This run uses the IHP SG13G2 PDK with a modified .lib file. The gates' delay, capacitance and power values were changed, so the results differ from those of the original IHP SG13G2. The other PDK files (.lef, .gds, wire RC) are unchanged.

## src/rtl/aibnd_dcc_dll_calseq_pkg.sv

```systemverilog
// Shared types, constants and parameter defaults for the DCC/DLL calibration sequencer.
// Includes a Gray-to-binary helper for capturing the PVT reference code.
package aibnd_dcc_dll_calseq_pkg;

    typedef enum logic [2:0] {
        ST_IDLE,
        ST_RST_HOLD,
        ST_DCC_WAIT,
        ST_LOCK_WAIT,
        ST_CAPTURE,
        ST_DONE,
        ST_ERR
    } cal_state_e;

    typedef logic [1:0] err_code_t;

    localparam err_code_t ERR_NONE      = 2'b00;
    localparam err_code_t ERR_DCC_TO    = 2'b01;
    localparam err_code_t ERR_LOCK_TO   = 2'b10;
    localparam err_code_t ERR_LOCK_LOST = 2'b11;

    localparam int RST_CYC_DEF   = 16;
    localparam int DCC_TO_DEF    = 4096;
    localparam int LOCK_TO_DEF   = 8192;
    localparam int MAX_RETRY_DEF = 3;

    localparam int CNT_W      = 13;
    localparam int PVT_W      = 10;
    localparam int CAP_TO     = 256;
    localparam int STABLE_CYC = 4;

    function automatic logic [PVT_W-1:0] gray2bin(input logic [PVT_W-1:0] g);
        logic [PVT_W-1:0] b;
        b[PVT_W-1] = g[PVT_W-1];
        for (int i = PVT_W - 2; i >= 0; i--) begin
            b[i] = b[i+1] ^ g[i];
        end
        return b;
    endfunction

endpackage

```

## src/rtl/aibnd_sync2.sv

```systemverilog
// Two-flop bit synchronizer with synchronous active-high clear.
module aibnd_sync2 (
    input  logic clk_i,
    input  logic rst_i,
    input  logic d_i,
    output logic q_o
);

    logic s1_q;
    logic s2_q;

    // NOTE: sequential state uses non-blocking assignments so s2_q takes the old s1_q.
    always_ff @(posedge clk_i) begin
        if (rst_i) begin
            s1_q <= 1'b0;
            s2_q <= 1'b0;
        end else begin
            s1_q <= d_i;
            s2_q <= s1_q;
        end
    end

    assign q_o = s2_q;

endmodule

```

## src/rtl/aibnd_dcc_dll_calseq.sv

```systemverilog
// Calibration sequencer: resets the DCC/DLL, waits for duty-cycle and lock, captures the
// PVT Gray code, and retries on timeout or (optionally) on lock loss.
module aibnd_dcc_dll_calseq
    import aibnd_dcc_dll_calseq_pkg::*;
#(
    parameter int RST_CYC   = RST_CYC_DEF,
    parameter int DCC_TO    = DCC_TO_DEF,
    parameter int LOCK_TO   = LOCK_TO_DEF,
    parameter int MAX_RETRY = MAX_RETRY_DEF
) (
    input  logic             clk_pll,
    input  logic             rst,
    input  logic             cal_start,
    input  logic             dcc_done,
    input  logic             odll_lock,
    input  logic [PVT_W-1:0] pvt_ref_half_gry,
    input  logic             rb_cont_cal,
    output logic             dcc_dll_nrst,
    output logic             dcc_dll_reinit,
    output logic             cal_busy,
    output logic             cal_done,
    output logic             cal_err,
    output logic [1:0]       err_code,
    output logic [1:0]       retry_cnt,
    output logic [PVT_W-1:0] pvt_code_bin
);

    localparam logic [CNT_W-1:0] RST_END   = CNT_W'(RST_CYC - 1);
    localparam logic [CNT_W-1:0] DCC_END   = CNT_W'(DCC_TO - 1);
    localparam logic [CNT_W-1:0] LOCK_END  = CNT_W'(LOCK_TO - 1);
    localparam logic [CNT_W-1:0] CAP_END   = CNT_W'(CAP_TO - 1);
    localparam logic [1:0]       STAB_END  = 2'(STABLE_CYC - 1);
    localparam logic [1:0]       RETRY_MAX = 2'(MAX_RETRY);

    cal_state_e       state_q, state_d;
    logic [CNT_W-1:0] cnt_q, cnt_d;
    logic [1:0]       retry_q, retry_d;
    err_code_t        err_q, err_d;
    logic [1:0]       stab_q, stab_d;
    logic [PVT_W-1:0] gry_prev_q;
    logic [PVT_W-1:0] pvt_q, pvt_d;

    logic             dcc_done_s;
    logic             odll_lock_s;
    logic [PVT_W-1:0] gry_s;
    logic             gry_match;
    logic             to_fire;
    err_code_t        to_code;

    aibnd_sync2 u_sync_dcc  (.clk_i(clk_pll), .rst_i(rst), .d_i(dcc_done),  .q_o(dcc_done_s));
    aibnd_sync2 u_sync_lock (.clk_i(clk_pll), .rst_i(rst), .d_i(odll_lock), .q_o(odll_lock_s));

    for (genvar i = 0; i < PVT_W; i++) begin : g_pvt_sync
        aibnd_sync2 u_sync_pvt (.clk_i(clk_pll), .rst_i(rst), .d_i(pvt_ref_half_gry[i]), .q_o(gry_s[i]));
    end

    assign gry_match = (gry_s == gry_prev_q);

    // NOTE: reset is synchronous, so it is sampled inside the clocked block, not in the sensitivity list.
    always_ff @(posedge clk_pll) begin
        if (rst) begin
            state_q    <= ST_IDLE;
            cnt_q      <= '0;
            retry_q    <= '0;
            err_q      <= ERR_NONE;
            stab_q     <= '0;
            gry_prev_q <= '0;
            pvt_q      <= '0;
        end else begin
            state_q    <= state_d;
            cnt_q      <= cnt_d;
            retry_q    <= retry_d;
            err_q      <= err_d;
            stab_q     <= stab_d;
            gry_prev_q <= gry_s;
            pvt_q      <= pvt_d;
        end
    end

    // NOTE: every output of this block gets a default first, so no path can infer a latch.
    always_comb begin
        state_d = state_q;
        retry_d = retry_q;
        err_d   = err_q;
        pvt_d   = pvt_q;
        to_fire = 1'b0;
        to_code = ERR_NONE;

        unique case (state_q)
            ST_IDLE, ST_ERR: begin
                if (cal_start) begin
                    state_d = ST_RST_HOLD;
                    retry_d = '0;
                    err_d   = ERR_NONE;
                end
            end
            ST_RST_HOLD: if (cnt_q == RST_END) state_d = ST_DCC_WAIT;
            ST_DCC_WAIT: begin
                if (dcc_done_s)            state_d = ST_LOCK_WAIT;
                else if (cnt_q == DCC_END) begin to_fire = 1'b1; to_code = ERR_DCC_TO; end
            end
            ST_LOCK_WAIT: begin
                if (odll_lock_s)            state_d = ST_CAPTURE;
                else if (cnt_q == LOCK_END) begin to_fire = 1'b1; to_code = ERR_LOCK_TO; end
            end
            ST_CAPTURE: begin
                // Either a stable code or the capture window expiring takes the latest sample.
                if ((gry_match && stab_q == STAB_END) || cnt_q == CAP_END) begin
                    state_d = ST_DONE;
                    pvt_d   = gray2bin(gry_s);
                end
            end
            ST_DONE: begin
                if (cal_start) begin
                    state_d = ST_RST_HOLD;
                    retry_d = '0;
                    err_d   = ERR_NONE;
                end else if (!odll_lock_s) begin
                    if (rb_cont_cal) begin
                        to_fire = 1'b1;
                        to_code = ERR_LOCK_LOST;
                    end else begin
                        state_d = ST_ERR;
                        err_d   = ERR_LOCK_LOST;
                    end
                end
            end
            default: state_d = ST_IDLE;
        endcase

        if (to_fire) begin
            if (retry_q < RETRY_MAX) begin
                retry_d = retry_q + 2'd1;
                state_d = ST_RST_HOLD;
            end else begin
                state_d = ST_ERR;
                err_d   = to_code;
            end
        end

        if (state_d != state_q)  cnt_d = '0;
        else if (cnt_q == '1)    cnt_d = cnt_q;
        else                     cnt_d = cnt_q + CNT_W'(1);

        stab_d = (state_q == ST_CAPTURE && gry_match) ? stab_q + 2'd1 : 2'd0;
    end

    always_comb begin
        dcc_dll_nrst   = 1'b1;
        dcc_dll_reinit = 1'b0;
        cal_busy       = 1'b0;
        cal_done       = 1'b0;
        cal_err        = 1'b0;
        unique case (state_q)
            ST_IDLE:      dcc_dll_nrst = 1'b0;
            ST_RST_HOLD:  begin dcc_dll_nrst = 1'b0; cal_busy = 1'b1; end
            ST_DCC_WAIT:  begin cal_busy = 1'b1; dcc_dll_reinit = (cnt_q == '0); end
            ST_LOCK_WAIT: cal_busy = 1'b1;
            ST_CAPTURE:   cal_busy = 1'b1;
            ST_DONE:      cal_done = 1'b1;
            ST_ERR:       begin dcc_dll_nrst = 1'b0; cal_err = 1'b1; end
            default:      dcc_dll_nrst = 1'b0;
        endcase
    end

    assign err_code     = err_q;
    assign retry_cnt    = retry_q;
    assign pvt_code_bin = pvt_q;

endmodule

```

## config.mk

```make
export PLATFORM = ihp-sg13g2
export DESIGN_NAME = aibnd_dcc_dll_calseq
export DESIGN_NICKNAME = d
export VERILOG_FILES = /design/src/rtl/aibnd_dcc_dll_calseq_pkg.sv /design/src/rtl/aibnd_sync2.sv /design/src/rtl/aibnd_dcc_dll_calseq.sv
export SDC_FILE = /design/constraint.sdc
export NUM_CORES = 1
export LEC_CHECK = 0
export ABC_AREA = 1
export BUFFER_PORTS_ARGS = -buffer_cell sg13g2_buf_2
export CORE_MARGIN = 30
export CORE_UTILIZATION = 40
export DETAILED_ROUTE_END_ITERATION = 10
export HOLD_SLACK_MARGIN = 0.05
export LIB_FILES = /design/modified/sg13g2_stdcell_typ_1p20V_25C.lib
export PLACE_DENSITY = 0.59
export SLEW_MARGIN = 20
export SYNTH_ARGS = -nofsm -noshare
export SYNTH_HDL_FRONTEND = slang
export SYNTH_SLANG_ARGS = --single-unit
```

## constraint.sdc

```tcl
create_clock -name clk_pll -period 1.3 [get_ports clk_pll]
set_input_delay 0.26 -clock clk_pll [delete_from_list [all_inputs] [get_ports clk_pll]]
set_output_delay 0.26 -clock clk_pll [all_outputs]
set_load 0.01 [all_outputs]
```

## ihp-sg13g2_excerpts/config.mk

```make
# Some lines of ihp-sg13g2/config.mk
# A value set with ?= is a default, which the design's own settings replace.
export DONT_USE_CELLS += \
sg13g2_lgcp_1 \
sg13g2_sighold \
sg13g2_slgcp_1 \
sg13g2_dfrbp_2
export IO_PLACER_V ?= Metal2
export IO_PLACER_H ?= Metal3
export CORE_MARGIN ?= 17.5
export PLACE_DENSITY ?= 0.65
export MIN_ROUTING_LAYER    ?= Metal2
export MAX_ROUTING_LAYER    ?= Metal5
```

## ihp-sg13g2_excerpts/tech.lef

```lef
# Some lines of ihp-sg13g2/lef/sg13g2_tech.lef
LAYER Metal2
  TYPE ROUTING ;
  DIRECTION VERTICAL ;
  PITCH 0.48 ;
  WIDTH 0.20 ;
END Metal2
LAYER Metal3
  TYPE ROUTING ;
  DIRECTION HORIZONTAL ;
  PITCH 0.42 ;
  WIDTH 0.20 ;
END Metal3
LAYER Metal4
  TYPE ROUTING ;
  DIRECTION VERTICAL ;
  PITCH 0.48 ;
  WIDTH 0.20 ;
END Metal4
LAYER Metal5
  TYPE ROUTING ;
  DIRECTION HORIZONTAL ;
  PITCH 0.42 ;
  WIDTH 0.20 ;
END Metal5
# Some lines of ihp-sg13g2/lef/sg13g2_stdcell.lef
SITE CoreSite
  CLASS CORE ;
  SIZE 0.48 BY 3.78 ;
END CoreSite
```

## ihp-sg13g2_excerpts/setRC.tcl

```tcl
# Some lines of ihp-sg13g2/setRC.tcl
# Resistance in kohm and capacitance in pF, per um of wire. Final timing uses extracted values instead.
set_layer_rc -layer Metal2 -resistance 2.53519E-03 -capacitance 1.69121E-04
set_layer_rc -layer Metal3 -resistance 1.54329E-03 -capacitance 1.82832E-04
set_layer_rc -layer Metal4 -resistance 6.31424E-04 -capacitance 1.66454E-04
set_layer_rc -layer Metal5 -resistance 6.84051E-04 -capacitance 8.57431E-05
set_wire_rc -signal -resistance 2.07259E-03 -capacitance 1.73072E-04
set_wire_rc -clock -resistance 2.48603E-03 -capacitance 1.44812E-04
```

## ihp-sg13g2_excerpts/modified/cells.lib

```liberty
/* Modified .lib (not the original IHP SG13G2 values) */
/* Excerpt of the modified library that the flow read. It holds, for a selection of cell families,
   the type with the most total area after synthesis of run 1. Some cells of the worst setup path
   after layout of run 1 are included. Some of that path's arcs have their delay table, with only
   the index points near the path's slews and loads. Further tables are examples, with their first
   few index points only. Everything else is left out. */
/* /design/modified/sg13g2_stdcell_typ_1p20V_25C.lib (modified) */
library (sg13g2_stdcell_typ_1p20V_25C) {
  delay_model : table_lookup;
  capacitive_load_unit (1,pf);
  leakage_power_unit : "1pW";
  time_unit : "1ns";
  voltage_unit : "1V";
  nom_voltage : 1.2;
  power_lut_template (POWER_7x7ds1) {
    variable_1 : input_transition_time;
    variable_2 : total_output_net_capacitance;
  }
  lu_table_template (TIMING_DELAY_7x7ds1) {
    variable_1 : input_net_transition;
    variable_2 : total_output_net_capacitance;
  }
  power_lut_template (passive_POWER_7x1ds1) {
    variable_1 : input_transition_time;
  }
  cell (sg13g2_a21oi_1) {
    area : 9.072;
    cell_leakage_power : 82.4234;
    pin (Y) {
      direction : "output";
      function : "!((A1*A2)+B1)";
      timing () {
        related_pin : "A1";
        timing_sense : negative_unate;
        timing_type : combinational;
        cell_rise (TIMING_DELAY_7x7ds1) {
          index_1 ("0.0186, 0.0966, 0.174");
          index_2 ("0.001, 0.0234, 0.039");
          values ( \
            "0.0281461, 0.107222, 0.161242", \
            "0.0435887, 0.126697, 0.180971", \
            "0.052042, 0.143071, 0.198036" \
          );
        }
      }
    }
    pin (A1) {
      direction : "input";
      capacitance : 0.00367698;
      rise_capacitance : 0.00364282;
      fall_capacitance : 0.00371114;
    }
    pin (A2) {
      direction : "input";
      capacitance : 0.00372038;
      rise_capacitance : 0.0037769;
      fall_capacitance : 0.00366386;
    }
    pin (B1) {
      direction : "input";
      capacitance : 0.00351151;
      rise_capacitance : 0.00359754;
      fall_capacitance : 0.0034255;
    }
  }
  cell (sg13g2_buf_2) {
    area : 9.072;
    pin (X) {
      direction : "output";
      function : "A";
      timing () {
        related_pin : "A";
        timing_sense : positive_unate;
        timing_type : combinational;
        cell_fall (TIMING_DELAY_7x7ds1) {
          index_1 ("0.0186, 0.0966, 0.174");
          index_2 ("0.0468, 0.078");
          values ( \
            "0.110311, 0.141935", \
            "0.144134, 0.175835", \
            "0.167316, 0.199155" \
          );
        }
      }
    }
    pin (A) {
      direction : "input";
      capacitance : 0.00369316;
      rise_capacitance : 0.00375483;
      fall_capacitance : 0.00363148;
    }
  }
  cell (sg13g2_buf_8) {
    area : 23.5872;
    cell_leakage_power : 443.322;
    pin (X) {
      direction : "output";
      function : "A";
    }
    pin (A) {
      direction : "input";
      capacitance : 0.0120777;
      rise_capacitance : 0.0122795;
      fall_capacitance : 0.011876;
    }
  }
  cell (sg13g2_dfrbpq_1) {
    area : 48.9888;
    cell_leakage_power : 331.835;
    pin (Q) {
      direction : "output";
      function : "IQ";
      timing () {
        related_pin : "CLK";
        timing_sense : non_unate;
        timing_type : rising_edge;
        cell_rise (TIMING_DELAY_7x7ds1) {
          index_1 ("0.0186, 0.0966, 0.174");
          index_2 ("0.0234, 0.039, 0.0648");
          values ( \
            "0.141796, 0.169518, 0.215515", \
            "0.166209, 0.194006, 0.239773", \
            "0.18256, 0.210349, 0.25611" \
          );
        }
      }
    }
    pin (CLK) {
      direction : "input";
      capacitance : 0.00274198;
      rise_capacitance : 0.00293966;
      fall_capacitance : 0.00251136;
      internal_power () {
        rise_power (passive_POWER_7x1ds1) {
          index_1 ("0.0186, 0.0966, 0.174");
          values ( \
            "0.0150236, 0.0144983, 0.0145342" \
          );
        }
      }
    }
    pin (D) {
      direction : "input";
      capacitance : 0.00140542;
      rise_capacitance : 0.00139543;
      fall_capacitance : 0.00141542;
    }
    pin (RESET_B) {
      direction : "input";
      capacitance : 0.00503579;
      rise_capacitance : 0.00504562;
      fall_capacitance : 0.0050276;
    }
    ff (IQ,IQN) {
      clear : "RESET_B'";
      clocked_on : "CLK";
      next_state : "D";
    }
  }
  cell (sg13g2_inv_1) {
    area : 5.4432;
    cell_leakage_power : 59.853;
    pin (Y) {
      direction : "output";
      function : "!(A)";
    }
    pin (A) {
      direction : "input";
      capacitance : 0.00341227;
      rise_capacitance : 0.00347385;
      fall_capacitance : 0.00335069;
    }
  }
  cell (sg13g2_inv_4) {
    area : 10.8864;
    pin (Y) {
      direction : "output";
      function : "!(A)";
      timing () {
        related_pin : "A";
        timing_sense : negative_unate;
        timing_type : combinational;
        cell_fall (TIMING_DELAY_7x7ds1) {
          index_1 ("0.0186, 0.0966");
          index_2 ("0.001, 0.0936, 0.156");
          values ( \
            "0.0143128, 0.0634606, 0.0941098", \
            "0.0281427, 0.103556, 0.136898" \
          );
        }
      }
    }
    pin (A) {
      direction : "input";
      capacitance : 0.0133531;
      rise_capacitance : 0.0135925;
      fall_capacitance : 0.0131136;
    }
  }
  cell (sg13g2_nand2_1) {
    area : 7.2576;
    cell_leakage_power : 77.9958;
    pin (Y) {
      direction : "output";
      function : "!(A*B)";
    }
    pin (A) {
      direction : "input";
      capacitance : 0.00271277;
      rise_capacitance : 0.00275198;
      fall_capacitance : 0.00267357;
    }
    pin (B) {
      direction : "input";
      capacitance : 0.00279943;
      rise_capacitance : 0.00291027;
      fall_capacitance : 0.00268859;
    }
  }
  cell (sg13g2_nand2_2) {
    area : 10.8864;
    pin (Y) {
      direction : "output";
      function : "!(A*B)";
      timing () {
        related_pin : "B";
        timing_sense : negative_unate;
        timing_type : combinational;
        cell_fall (TIMING_DELAY_7x7ds1) {
          index_1 ("0.0186, 0.0966, 0.174");
          index_2 ("0.001, 0.0468");
          values ( \
            "0.0231425, 0.0918976", \
            "0.0395753, 0.117406", \
            "0.0488011, 0.139175" \
          );
        }
      }
    }
    pin (A) {
      direction : "input";
      capacitance : 0.00525612;
      rise_capacitance : 0.00534317;
      fall_capacitance : 0.00516909;
    }
    pin (B) {
      direction : "input";
      capacitance : 0.00537034;
      rise_capacitance : 0.00559517;
      fall_capacitance : 0.00514551;
    }
  }
  cell (sg13g2_nand2b_2) {
    area : 14.5152;
    pin (Y) {
      direction : "output";
      function : "!(!A_N*B)";
      timing () {
        related_pin : "B";
        timing_sense : negative_unate;
        timing_type : combinational;
        cell_fall (TIMING_DELAY_7x7ds1) {
          index_1 ("0.0186, 0.0966");
          index_2 ("0.001, 0.0468");
          values ( \
            "0.0189726, 0.0890762", \
            "0.0334984, 0.117559" \
          );
        }
      }
    }
    pin (A_N) {
      direction : "input";
      capacitance : 0.0020677;
      rise_capacitance : 0.00209816;
      fall_capacitance : 0.00203724;
    }
    pin (B) {
      direction : "input";
      capacitance : 0.00527872;
      rise_capacitance : 0.00536588;
      fall_capacitance : 0.00519156;
    }
  }
  cell (sg13g2_nor3_1) {
    area : 9.072;
    cell_leakage_power : 76.0673;
    pin (Y) {
      direction : "output";
      function : "!(A+B+C)";
      timing () {
        related_pin : "C";
        timing_sense : negative_unate;
        timing_type : combinational;
        cell_rise (TIMING_DELAY_7x7ds1) {
          index_1 ("0.0186, 0.0966, 0.174");
          index_2 ("0.001, 0.0234, 0.039");
          values ( \
            "0.0296838, 0.138188, 0.211959", \
            "0.0431611, 0.154073, 0.228134", \
            "0.0520548, 0.170449, 0.244341" \
          );
        }
      }
      internal_power () {
        related_pin : "C";
        rise_power (POWER_7x7ds1) {
          index_1 ("0.0186, 0.0966, 0.174");
          index_2 ("0.001, 0.0234, 0.039");
          values ( \
            "0.00317145, 0.00352031, 0.00351344", \
            "0.00302733, 0.00329127, 0.00330737", \
            "0.00315306, 0.00323173, 0.00324845" \
          );
        }
      }
    }
    pin (A) {
      direction : "input";
      capacitance : 0.00301098;
      rise_capacitance : 0.00297013;
      fall_capacitance : 0.00305182;
    }
    pin (B) {
      direction : "input";
      capacitance : 0.00302226;
      rise_capacitance : 0.00301265;
      fall_capacitance : 0.00303188;
    }
    pin (C) {
      direction : "input";
      capacitance : 0.00289876;
      rise_capacitance : 0.00297618;
      fall_capacitance : 0.00282134;
    }
  }
  cell (sg13g2_o21ai_1) {
    area : 9.072;
    cell_leakage_power : 121.574;
    pin (Y) {
      direction : "output";
      function : "!((A1+A2)*B1)";
      timing () {
        related_pin : "A1";
        timing_sense : negative_unate;
        timing_type : combinational;
        cell_rise (TIMING_DELAY_7x7ds1) {
          index_1 ("0.0186, 0.0966, 0.174");
          index_2 ("0.001, 0.0234");
          values ( \
            "0.0481259, 0.161011", \
            "0.0686508, 0.184343", \
            "0.0819965, 0.204311" \
          );
        }
      }
    }
    pin (A1) {
      direction : "input";
      capacitance : 0.00323669;
      rise_capacitance : 0.00332561;
      fall_capacitance : 0.00314776;
    }
    pin (A2) {
      direction : "input";
      capacitance : 0.00320698;
      rise_capacitance : 0.00338644;
      fall_capacitance : 0.00302751;
    }
    pin (B1) {
      direction : "input";
      capacitance : 0.00308124;
      rise_capacitance : 0.00316764;
      fall_capacitance : 0.00299485;
    }
  }
  cell (sg13g2_tiehi) {
    area : 7.2576;
    cell_leakage_power : 48.1949;
    pin (L_HI) {
      direction : "output";
      function : "1";
    }
  }
  cell (sg13g2_xnor2_1) {
    area : 14.5152;
    cell_leakage_power : 112.965;
    pin (Y) {
      direction : "output";
      function : "!(A^B)";
      timing () {
        related_pin : "A";
        timing_sense : non_unate;
        timing_type : combinational;
        cell_rise (TIMING_DELAY_7x7ds1) {
          index_1 ("0.0186, 0.0966, 0.174");
          index_2 ("0.001, 0.0234, 0.039");
          values ( \
            "0.0484125, 0.165909, 0.245949", \
            "0.0729246, 0.194539, 0.274902", \
            "0.088152, 0.219267, 0.300324" \
          );
        }
      }
      internal_power () {
        related_pin : "B";
        rise_power (POWER_7x7ds1) {
          index_1 ("0.0186, 0.0966, 0.174");
          index_2 ("0.001, 0.0234, 0.039");
          values ( \
            "0.00747738, 0.0074463, 0.00727666", \
            "0.00716042, 0.00730861, 0.0072726", \
            "0.00716567, 0.00732172, 0.00727003" \
          );
        }
      }
    }
    pin (A) {
      direction : "input";
      capacitance : 0.00775807;
      rise_capacitance : 0.00780387;
      fall_capacitance : 0.00771227;
    }
    pin (B) {
      direction : "input";
      capacitance : 0.00702187;
      rise_capacitance : 0.00705126;
      fall_capacitance : 0.00699247;
    }
  }
}
```

The following results are with the modified .lib, not the original.
# After elaboration in Yosys (flattened, before gate mapping)
# Cells that the tools add are included.
# W data, S select, Z words.
# totals
reg_bits	66
latch_bits	0
ram_bits	0
rom_bits	0
input_bits	16
out_inout_bits	19
mem_count	0
# op_classes
addsub	3
multipliers	0
div_mod_pow	0
n_lt_le_gt_ge	1
eq_ne	13
n_shift	0
muxes	43
bitwise_logic	10
n_reduce_logical	12
# ops
operator	n
$mux W2	15
$mux W3	10
$pmux W3 S6	1
$mux W1	14
$add A13 B1 Y13 const B	1
$eq A13 B12 Y1 const B	1
$eq A13 B13 Y1 const B	1
$eq A13 B4 Y1 const B	1
$eq A13 B8 Y1 const B	1
$logic_not A13 Y1	1
$eq A10 B10 Y1	1
$eq A3 B3 Y1 const B	3
$xor A1 B1 Y1	9
$reduce_or A4 Y1	2
$eq A3 B2 Y1 const B	2
$pmux W2 S3	1
$reduce_or A2 Y1	3
$add A2 B1 Y2 const B	2
$pmux W2 S2	1
$eq A3 B1 Y1 const B	1
$logic_not A3 Y1	1
$ne A3 B3 Y1	1
$pmux W1 S3	1
$reduce_or A3 Y1	1
6 further kinds	7

# Longest topological paths before layout
# Gate-level depths: netlist of run 1.
# depth
word_depth	9
mapped_depth	18
mapped_depth_nobuf	17

# Modules after synthesis
# A second synthesis of run 1 with hierarchy kept.
# unflattened
cells_unflattened	406
area_unflattened_um2	6212.4
# modules_own_cells
module	instances	cells_each	area_each_um2	seq_area_each_um2
aibnd_dcc_dll_calseq	1	322	4514.1	2057.5
aibnd_sync2	12	7	141.5	98.0

# Worst setup path before layout of run 1
# No wires, ideal clock.
# synth_path
kind	register -> register
from	register cnt_q[2]
to	register cnt_q[10]
setup_time_ps	75
arrival_time_ps	883
required_ps	1225
path_slack_ps	342
stages_incl_launch_ff	18
synth_period_minus_slack_ps	958
cell_sequence	dfrbpq_1 > inv_4 > nor3_2 > nand2_2 > nor2b_2 > nand2_2 > nor2_2 > nand2_2 > nor2_2 > nand2b_2 > nand2_2 > inv_4 > nor2_2 > nor3_2 > nor2_2 > nand2_2 > buf_8 > nor3_2
# synth_via
elab_chain_cells	7
# synth_rtl
element	line	rtl
start: declaration	aibnd_dcc_dll_calseq.sv:36	logic [CNT_W-1:0] cnt_q, cnt_d;
start signal: assignment	aibnd_dcc_dll_calseq.sv:71	cnt_q <= cnt_d;
$eq A13 B13 Y1 (tied with other cells)	aibnd_dcc_dll_calseq.sv:104, aibnd_dcc_dll_calseq.sv:142	
$mux W1 (tied with other cells)	aibnd_dcc_dll_calseq.sv:104	else if (cnt_q == LOCK_END) begin to_fire = 1'b1; to_code = ERR_LOCK_TO; end
$mux W1 (tied with other cells)	aibnd_dcc_dll_calseq.sv:103	if (odll_lock_s) state_d = ST_CAPTURE;
$pmux W1 S3 or $pmux W3 S6 (tied branches)	aibnd_dcc_dll_calseq.sv:89	unique case (state_q)
$mux W3	aibnd_dcc_dll_calseq.sv:131	if (to_fire) begin
$ne A3 B3 Y1	aibnd_dcc_dll_calseq.sv:141	if (state_d != state_q) cnt_d = '0;
$reduce_or A2 Y1 (no line)	--	
# Several ways; a longest one is shown, not always the timed one.
# A chain may end at the register's enable or synchronous reset.

# Final worst setup path of run 1
# layout_path
from	register cnt_q[2]
to	register cnt_q[1]
# Same word-level chain as after synthesis.

# Cells and area after synthesis of run 1, for the excerpt's cell types
# synth_cell_usage
cell	n	area_um2
dfrbpq_1	66	3233.3
nor3_1	55	499.0
xnor2_1	14	203.2
inv_1	35	190.5
nand2_1	17	123.4
nand2_2	8	87.1
buf_8	2	47.2
o21ai_1	5	45.4
inv_4	4	43.5
a21oi_1	4	36.3
nand2b_2	1	14.5
buf_2	1	9.1
tiehi	1	7.3
types not in the excerpt (15)	154	1413.3
total	367	5953.0

# Worst setup path after layout of run 1, arc by arc
# Extracted parasitics: loads include the wires, and delays are computed at the effective capacitance, not at the whole load.
# layout_path_start
kind	register -> register
launch_clk_at_ns	0.3406
# layout_arcs
cell	pins	edges	wire_delay_in_ns	in_slew_ns	fanout	output_load_pF	cell_delay_ns	t_out_ns
dfrbpq_1	CLK->Q	rise->rise	0.0000	0.0308	2	0.0252	0.1486	0.4891
inv_4	A->Y	rise->fall	0.0005	0.0692	3	0.0163	0.0342	0.5238
nor3_2	A->Y	fall->rise	0.0002	0.0230	2	0.0128	0.0669	0.5908
nand2_2	B->Y	rise->fall	0.0001	0.0602	3	0.0179	0.0590	0.6499
nor2b_2	A->Y	fall->rise	0.0001	0.0457	2	0.0146	0.0431	0.6932
nand2_2	A->Y	rise->fall	0.0001	0.0426	2	0.0146	0.0454	0.7387
nor2_2	B->Y	fall->rise	0.0001	0.0393	2	0.0108	0.0367	0.7756
nand2_2	A->Y	rise->fall	0.0001	0.0341	2	0.0137	0.0420	0.8176
nor2_2	B->Y	fall->rise	0.0001	0.0367	7	0.0302	0.0684	0.8862
nand2b_2	B->Y	rise->fall	0.0002	0.0748	2	0.0100	0.0452	0.9316
nand2_2	B->Y	fall->rise	0.0001	0.0345	6	0.0358	0.0566	0.9882
inv_4	A->Y	rise->fall	0.0005	0.0589	3	0.0170	0.0323	1.0210
nor2_2	B->Y	fall->rise	0.0002	0.0220	7	0.0317	0.0672	1.0884
nor3_1	B->Y	rise->fall	0.0006	0.0778	1	0.0062	0.0342	1.1232
nor2_2	B->Y	fall->rise	0.0000	0.0284	1	0.0067	0.0278	1.1510
nand2_2	B->Y	rise->fall	0.0001	0.0258	6	0.0391	0.0819	1.2330
buf_2	A->X	fall->fall	0.0009	0.0868	8	0.0490	0.1413	1.3753
nor3_1	C->Y	fall->rise	0.0015	0.0758	1	0.0026	0.0476	1.4244
# layout_capture
arrival_time_ns	1.4244
required_ns	1.5638
path_slack_ns	0.1394

The following results are with the modified .lib, not the original.
==> results of run 1 <==
==> power groups by stage <==
stage	clock, mW	sequential (mW)	combinational, mW
floorplan	0	3.87	0.211
global placement	0	3.87	0.259
detailed placement	0	3.87	0.262
CTS	2.11	3.84	0.292
global route	2.20	3.84	0.330
finish	2.06	3.84	0.295
==> worst max-delay path by stage <==
stage               cells after the start  startpoint   endpoint
floorplan                              17    cnt_q[2]  cnt_q[10]
global placement                       17    cnt_q[2]   cnt_q[1]
detailed placement                     17    cnt_q[2]   cnt_q[1]
CTS                                    17    cnt_q[2]   cnt_q[1]
global route                           17    cnt_q[2]  cnt_q[12]
finish                                 17    cnt_q[2]   cnt_q[1]
==> layout make-up <==
class / count / area share (%)
flip-flops and latches: 66 / 43.40
tie cells: 66 / 6.430
multi-input cells: 249 / 31.64
clock buffers: 31 / 6.624
repair buffers: 61 / 8.475
inverters: 42 / 3.434
==> metal layers <==
layer   vias up  GRT usage [%]  share of wire, %
Metal1     1448              -                 -
Metal5        -              0                 0
Metal2     1067          9.390                52
Metal4        0              0               1.1
Metal3       22          7.027                47
==> timing repair <==
item / in CTS / in global routing
setup buffers: 0 / 0
hold endpoints to repair: 12 / 1
resized for setup: 0 / 0
hold buffers: 12 / 1
endpoints found under the setup margin: 0 / 0
==> logic make-up (layout without fill, tap and decap cells) <==
group / after synthesis / in the layout / share of synthesized area, %
AND/OR/NAND/NOR: 218 / 218 / 32.98
flip-flops: 66 / 66 / 54.31
buffers and inverters: 51 / 134 / 5.974
XOR/XNOR: 17 / 17 / 4.145
AO/OA/AOI/OAI: 14 / 14 / 2.468
other: 1 / 66 / 0.1219
==> per-stage QoR <==
stage	setup slack [ns]	power (mW)
final	0.1394	6.197
after global routing	0.02055	6.371
after CTS	0.1271	6.235
after detailed placement	0.1442	4.135
after global placement	0.1968	4.132
after floorplan	0.3415	4.079
==> registers in the layout (all words and copies together) (netlist names) <==
register / flops
cnt_q: 13
err_code: 2
g_pvt_sync.u_sync_pvt.q_o: 10
g_pvt_sync.u_sync_pvt.s1_q: 10
gry_prev_q: 10
pvt_code_bin: 10
retry_cnt: 2
stab_q: 2
state_q: 3
u_sync_dcc.q_o: 1
u_sync_dcc.s1_q: 1
u_sync_lock.q_o: 1
u_sync_lock.s1_q: 1
==> cell usage in the layout (no fill, tap or decap), types with 2 or more instances in the layout <==
cell,netlist,routed
nand4_1,3,3
buf_2,1,35
xor2_1,3,3
buf_8,2,16
o21ai_1,5,5
nand2b_1,5,5
nand2_1,17,17
a21oi_1,4,4
nand3_1,5,5
nand2_2,8,8
nor2_2,7,7
inv_4,4,4
xnor2_1,14,14
nor3_2,13,13
inv_1,35,35
dlygate4sd3_1,0,13
a221oi_1,2,2
nor2b_1,35,35
buf_1,6,26
inv_2,3,3
buf_4,0,2
nor3_1,55,55
nor2_1,67,67
a22oi_1,2,2
dfrbpq_1,66,66
tiehi,1,66
==> worst register-to-register path: stages, from the launching register on <==
cell and delay (ns):
dfrbpq_1 0.15, inv_4 0.03, nor3_2 0.07, nand2_2 0.06, nor2b_2 0.04, nand2_2 0.05, nor2_2 0.04, nand2_2 0.04
nor2_2 0.07, nand2b_2 0.05, nand2_2 0.06, inv_4 0.03, nor2_2 0.07, nor3_1 0.03, nor2_2 0.03, nand2_2 0.08
buf_2 0.14, nor3_1 0.05
==> impl_metrics.ini, run 1 <==
[routing]
post_drt_wl_per_cell_um = 18.04
dr.pass1.iters = 4
ant_nets = 0
num_vias = 2537
wl_mm = 9.291
drtIter0Drc = 61
wirelength_metal2_mm = 4.843
route.metal3.wl_mm = 4.345
drc = 0
via_per_inst = 4.926
wl_metal4_um = 101

[floorplan]
die_y_um = 182.0
io_pins = 35
tap_cells = 0
dieArea_um2 = 33120
start_util_pct = 40.53
placementRows = 32
core_um2 = 14690
die_x_um = 182.0

[logic_synthesis]
yosysMostFrequentCell = nor2_1
synth_top_area_cell = dfrbpq_1
yosys-top-cells-count = nor2_1, dfrbpq_1, nor3_1
synthTopCellsByArea = dfrbpq_1, nor3_1, nor2_1
ys_ff_latch = 66
yosysSeqAreaShare_pct = 54.31
syn-cell-area_um2 = 5953
ys_types = 28
synth_cells = 367
synth_top_area_share_pct = 54.31
ys_warn_count = 1
syn_area_per_cell_um2 = 16.22
synth_flop_cell = dfrbpq_1

[layout]
layoutNonFillerInstCount = 515
fill_cells = 870
regArea_um2 = 3233
nets = 519
fin_util_pct = 50.72
fin_area_um2 = 7450
antenna_cells = 0
drive_gt1_share_pct = 17.67
multi_input_area_um2 = 2357
syn2layout_area_growth_pct = 25.14

[clock_tree]
clockRootBuffer = buf_4
clk_latency_ns = 0.34
cts_tree = built
htree_levels = 4
cts.path.max_buffers = 2
cts_sinks = 66
cts_buffers = 17
clk_pin_slew_ns = 0.03

[grt]
grt_max_degree = 17
grt_antenna_before_repair = 0
grt_pass1_wl_mm = 15.35
grt_pass1_vias = 2721
overflow = 0
grt_use_total_pct = 4.045

[sta]
fin_crit_ns = 1.161
rsz0062_at_grt = no
hold_viol = 0
setup_tns_ns = 0
finalSetupViolations = 0
slew_viol_final = 0
worst_pin_slew_ns = 0.2224
fin_skew_ns = 0.006545
holdWs_ns = 0.1542
period_share_pct = 89.28
drv_fanout = 1
slew_headroom_pct = 91.13
max_freq_ghz = 0.8616

[power_and_ir_drop]
power_density_nw_per_um2 = 831.8
p_switching_mw = 0.8233
pwr-share-clk_pct = 33.3
p_sw_share_pct = 13.29
power_leakage_nw = 390.7
cellInternalPower_mw = 5.373
seqPwrFrac_pct = 61.9
peakVddDrop_uv = 9043
pwr-share-comb_pct = 4.8

[place]
routabilityCongestion = 0.4958
dpl.hpwl_mm = 7.309
dp.cells = 471
port_buffers = 34
placed_cell_area_um2 = 6744

[setup_path]
rr_startpoint = cnt_q[2]
path_class = reg -> reg
cp_max_fo = 8
cpMostUsedCell = nand2_2
r2r-end = cnt_q[1]
worstPathRequired_ns = 1.56
critPathSlowestCell = dfrbpq_1
cp_num_buf_inv = 3
reg2reg_depth = 17
start_kind = flop
endpoint_kind = flop
rrSetupSlack_ns = 0.14
cp_cell_sequence = inv_4 > nor3_2 > nand2_2 > nor2b_2 > nand2_2 > nor2_2 > nand2_2 > nor2_2 > nand2b_2 > nand2_2 > inv_4 > nor2_2 > nor3_1 > nor2_2 > nand2_2 > buf_2 > nor3_1
crit_family = simple AND/OR/NAND/NOR gates
arrival_ns = 1.42
cpPeakStageDelay_ns = 0.15

[run_status]
status = finished, violations left
violations = max-fanout violations

[min_path]
worstHoldPathCells = 1
min_from = g_pvt_sync[4].u_sync_pvt.s1_q
hold_path.class = reg -> reg
min_to = g_pvt_sync[4].u_sync_pvt.q_o

[run]
drv_cap = 0
Power figures use the tool's default switching activity.
==> run 2: changes to the inputs <==
--- a/config.mk
+++ b/config.mk
@@ -9,4 +9,6 @@
 export BUFFER_PORTS_ARGS = -buffer_cell sg13g2_buf_2
+export CELL_PAD_IN_SITES_DETAIL_PLACEMENT = 0
+export CELL_PAD_IN_SITES_GLOBAL_PLACEMENT = 2
 export CORE_MARGIN = 30
-export CORE_UTILIZATION = 40
+export CORE_UTILIZATION = 39
 export DETAILED_ROUTE_END_ITERATION = 10
@@ -14,3 +16,3 @@
 export LIB_FILES = /design/modified/sg13g2_stdcell_typ_1p20V_25C.lib
-export PLACE_DENSITY = 0.59
+export PLACE_DENSITY = 0.81
 export SLEW_MARGIN = 20
--- a/constraint.sdc
+++ b/constraint.sdc
@@ -3,2 +3,2 @@
 set_output_delay 0.26 -clock clk_pll [all_outputs]
-set_load 0.01 [all_outputs]
+set_load 0.02 [all_outputs]
The following results are with the modified .lib, not the original.
==> impl_metrics.ini, run 2 (synthesis gave the netlist of run 1 again) <==
[run_status]
status = finished, violations left
violations = max-fanout violations

[grt]
use_metal4_pct = 0
grt_pass1_wl_mm = 15.47
grt_use_total_pct = 4.075
grt_max_degree = 17
grt_use_metal2_pct = 8.986
overflow = 0
grt-busiest-layer = Metal2
grt_antenna_before_repair = 0
grt_use_metal3_pct = 7.449
grt_pass1_vias = 2709

[setup_path]
arrival_ns = 0.89
cp_cell_sequence = inv_1 > nor3_1 > inv_1 > nand2_1 > buf_2
crit_cells = 5
endpoint_kind = output pin
cp_max_fo = 7
crit_family = buffers and inverters
cpMostUsedCell = inv_1
cpPeakStageDelay_ns = 0.16
path_class = reg -> out
start_kind = flop
cp_num_buf_inv = 3
reg2reg_depth = 17
worstPathRequired_ns = 1.04
critPathSlowestCell = dfrbpq_1

[clock_tree]
cts_sinks = 66
clk_latency_ns = 0.34
clockRootBuffer = buf_4
post-cts-setup-buffer-count = 0
cts.path.max_buffers = 2
cts_tree = built
htree_levels = 4
cts_buffers = 17
clk_pin_slew_ns = 0.03

[floorplan]
die_y_um = 183.6
start_util_pct = 40.05
dieArea_um2 = 33690
io_pins = 35
placementRows = 32
die_x_um = 183.6
core_um2 = 14860
tap_cells = 0

[sta]
fin_skew_ns = 0.006012
rsz0062_at_grt = no
fin_crit_ns = 1.154
worst_pin_slew_ns = 0.2172
setup_ws_ns = 0.1461
period_share_pct = 88.76
slew_viol_final = 0
hold_viol = 0
slew_headroom_pct = 91.34
finalSetupViolations = 0
setup_tns_ns = 0
max_freq_ghz = 0.8667
drv_fanout = 1

[power_and_ir_drop]
power_leakage_nw = 404.4
power_density_nw_per_um2 = 834.2
peakVddDrop_uv = 13050

[routing]
num_vias = 2505
wl_mm = 9.548
drtIter0Drc = 68
drc = 0
ant_nets = 0
via_per_inst = 4.864
dr.pass1.iters = 4
post_drt_wl_per_cell_um = 18.54

[layout]
layout_commonest_cell = nor2_1
antenna_cells = 0
fill_cells = 865
layoutNonFillerInstCount = 515
nets = 519
regMostFlops = cnt_q
multi_input_area_um2 = 2357
largest_reg_flops = 13
fin_util_pct = 50.12
drive_gt1_share_pct = 17.67
regArea_um2 = 3233
syn2layout_area_growth_pct = 25.14
mostFrequentLayoutCells = nor2_1, dfrbpq_1, tiehi, nor3_1

[place]
routabilityCongestion = 0.4931
dpl.hpwl_mm = 7.531
dp.cells = 471
port_buffers = 34
dp_slack_ns = 0.1484

[run]
drv_cap = 0

[min_path]
worstHoldPathCells = 1
hold_path.class = reg -> reg
run 2: timing repair:
item | CTS | global route
hold buffers | 12 | 1
gates resized for setup | 0 | 0
endpoints found under the hold margin | 12 | 1
run 2: routing by layer:
layer	wire (µm)	up-vias	share of wire, %
Metal5	0	-	0
Metal4	19	0	0.20
Metal3	4641	8	49
Metal1	-	1444	-
Metal2	4887	1053	51
run 2: final cells by class:
| type | count | area share [%] |
|---|---|---|
| sequential | 66 | 43.40 |
| multi-input combinational | 249 | 31.64 |
| timing repair buffer | 61 | 8.475 |
| clock buffer | 31 | 6.624 |
| tie | 66 | 6.430 |
| inverter | 42 | 3.434 |
run 2: power breakdown:
| part | total (mW) | internal (mW) | switching (mW) |
|---|---|---|---|
| registers | 3.84 | 3.82 | 0.0212 |
| logic | 0.299 | 0.134 | 0.165 |
| clock network | 2.08 | 1.42 | 0.656 |
run 2: path summary, 6_finish.rpt:
kind | startpoint | endpoint | slack [ns]
worst max-delay path | state_q[2] | dcc_dll_nrst | 0.15
worst max register to register | cnt_q[2] | cnt_q[0] | 0.15
worst min register to register | g_pvt_sync[1].u_sync_pvt.s1_q | g_pvt_sync[1].u_sync_pvt.q_o | 0.15
worst min-delay path | g_pvt_sync[1].u_sync_pvt.s1_q | g_pvt_sync[1].u_sync_pvt.q_o | 0.15
run 2: worst register-to-register path, stage delays in order, from the launching register on:
cell and delay (ns):
dfrbpq_1 0.14, inv_4 0.03, nor3_2 0.06, nand2_2 0.06, nor2b_2 0.04, nand2_2 0.04
nor2_2 0.04, nand2_2 0.04, nor2_2 0.07, nand2b_2 0.05, nand2_2 0.05, inv_4 0.03
nor2_2 0.07, nor3_1 0.04, nor2_2 0.03, nand2_2 0.08, buf_2 0.15, nor3_1 0.05
run 2: metrics by stage:
stage | cell area [µm²] | hold slack [ns] | power [mW]
after detailed placement | 6744 | 0.1497 | 4.141
after global routing | 7450 | 0.1396 | 6.390
after floorplan | 6425 | 0.1484 | 4.080
final | 7450 | 0.1518 | 6.215
after CTS | 7434 | 0.05895 | 6.259
after global placement | 6744 | 0.1490 | 4.139
==> run 3: changes to the inputs <==
- ABC_AREA: 1 -> unset
- CORE_UTILIZATION: 39 -> 40
The following results are with the modified .lib, not the original.
==> impl_metrics.ini, run 3 <==
[clock_tree]
cts_tree = built
clk_latency_ns = 0.34
htree_levels = 4
clockRootBuffer = buf_4
clk_pin_slew_ns = 0.03
cts_buffers = 17
cts.path.max_buffers = 2
cts_sinks = 66

[setup_path]
cp_cell_sequence = nor2b_1 > and2_1 > and4_1 > buf_2
crit_family = simple AND/OR/NAND/NOR gates
start_kind = flop
rrSetupSlack_ns = 0.11
arrival_ns = 0.93
worstPathRequired_ns = 1.04
path_class = reg -> out
rr_startpoint = g_pvt_sync[8].u_sync_pvt.q_o
critPathSlowestCell = dfrbpq_1
critPathLaunch = state_q[1]
endpoint_kind = output pin
cp_num_buf_inv = 1
cp_max_fo = 8
cpPeakStageDelay_ns = 0.18

[sta]
drv_fanout = 1
fin_skew_ns = 0.005939
hold_viol = 0
finalSetupViolations = 0
setup_tns_ns = 0
period_share_pct = 91.34
worst_pin_slew_ns = 0.2189
max_freq_ghz = 0.8421
slew_viol_final = 0
slew_headroom_pct = 91.27
fin_crit_ns = 1.187

[run]
drv_cap = 0

[logic_synthesis]
ys_types = 25
ys_ff_latch = 66
syn-cell-area_um2 = 5663
syn_area_per_cell_um2 = 17.86
synthTopCellsByArea = dfrbpq_1, nor2b_1, xnor2_1
ys_warn_count = 1
yosysSeqAreaShare_pct = 57.10
synth_cells = 317
synth_top_area_share_pct = 57.10
synth_flop_cell = dfrbpq_1
yosysMostFrequentCell = dfrbpq_1
yosys-top-cells-count = dfrbpq_1, nor2b_1, nand2_1
synth_top_area_cell = dfrbpq_1

[grt]
grt_use_total_pct = 4.259
grt_antenna_before_repair = 0
grt_pass1_wl_mm = 15.18
overflow = 0
grt_max_degree = 17
grt_pass1_vias = 2465

[floorplan]
die_x_um = 179.0
io_pins = 35
placementRows = 31
die_y_um = 179.0
core_um2 = 13890
tap_cells = 0
start_util_pct = 40.76
dieArea_um2 = 32030

[run_status]
violations = max-fanout violations
status = finished, violations left

[routing]
via_per_inst = 4.933
routed.top_layer = Metal4
num_vias = 2353
wl_metal4_um = 12
post_drt_wl_per_cell_um = 19.64
wl_mm = 9.368
drc = 0
dr.pass1.iters = 4
drtIter0Drc = 94
route.metal3.wl_mm = 4.280
wirelength_metal2_mm = 5.075
ant_nets = 0

[min_path]
min_from = rb_cont_cal
hold_path.class = in -> reg

[layout]
layout_commonest_cell = tiehi
antenna_cells = 0
drive_gt1_share_pct = 11.74
largest_reg_flops = 13
layoutNonFillerInstCount = 477
regMostFlops = cnt_q
nets = 481
mostFrequentLayoutCells = tiehi, dfrbpq_1, nor2b_1, buf_1, buf_2
syn2layout_area_growth_pct = 28.84
fin_util_pct = 52.51

[power_and_ir_drop]
power_leakage_nw = 356.4
power_density_nw_per_um2 = 845.7
p_total_mw = 6.170
peakVddDrop_uv = 10270

[place]
routabilityCongestion = 0.4823
port_buffers = 34
dp.cells = 431
dpl.hpwl_mm = 7.119
## run 3: changes by cell type after synthesis, moves of 9 or more
cell / before / now
nor2_1: 67 / 21
nor3_1: 55 / 9
inv_1: 35 / 6
a21oi_1: 4 / 20
nor4_1: 1 / 17
nor3_2: 13 / 0
xor2_1: 3 / 16
o21ai_1: 5 / 14
## run 3: tightest hold or removal path, stage by stage
cell and delay (ns):
buf_2 0.06, nor2b_1 0.02, o21ai_1 0.06, nor2_1 0.02
a21oi_1 0.02, nor2_1 0.01
## run 3: per-stage QoR
stage               cell area, µm²  setup WS [ns]  hold WS (ns)
floorplan                     6134         0.1575        0.1484
global placement              6574         0.1446        0.1492
detailed placement            6574        0.09308        0.1491
CTS                           7279        0.08269        0.1192
global route                  7296      -0.003992        0.1160
finish                        7296         0.1125        0.1349
## run 3: area by class of cell
cell class                      count  area, µm²
Fill cell                         811       6597
Sequential cell                    66       3235
Multi-Input combinational cell    230       2288
Timing Repair Buffer               78      767.5
Clock buffer                       31      493.5
Tie cell                           66      479.0
Inverter                            6      32.66
## run 3: final timing paths
kind | end | depth (start not counted)
max | dcc_dll_reinit | 4
min reg2reg | g_pvt_sync[9].u_sync_pvt.q_o | 1
max reg2reg | pvt_code_bin[2] | 8
min | err_code[1] | 6
## run 3: report_power, final
group	switching, mW	internal, mW
Sequential	0.0216	3.81
Combinational	0.123	0.139
Clock	0.657	1.42
Total	0.802	5.37
## run 3: timing repair
| action | CTS | global route |
|---|---|---|
| setup buffers | 0 | 2 |
| setup endpoints to repair | 0 | 2 |
| hold buffers | 13 | 0 |
| hold endpoints to repair | 15 | 0 |
| gates resized for setup | 0 | 1 |
## run 3: cell families (layout without fill, tap and decap cells)
kind of cell    Yosys count  count (layout)  share of synthesized area (%)
simple gates            156             156                          24.96
flops                    66              66                          57.10
compound gates           41              41                          6.919
xor+xnor                 32              32                          8.203
buf+inv                  20             115                          2.371
other cells               1              66                         0.1282
mux                       1               1                         0.3204
## run 3: per-layer routing
metal | vias to the layer above | GRT usage [%]
Metal3 | 4 | 6.965
Metal5 | - | 0
Metal2 | 989 | 10.44
Metal4 | 0 | 0
Metal1 | 1360 | -
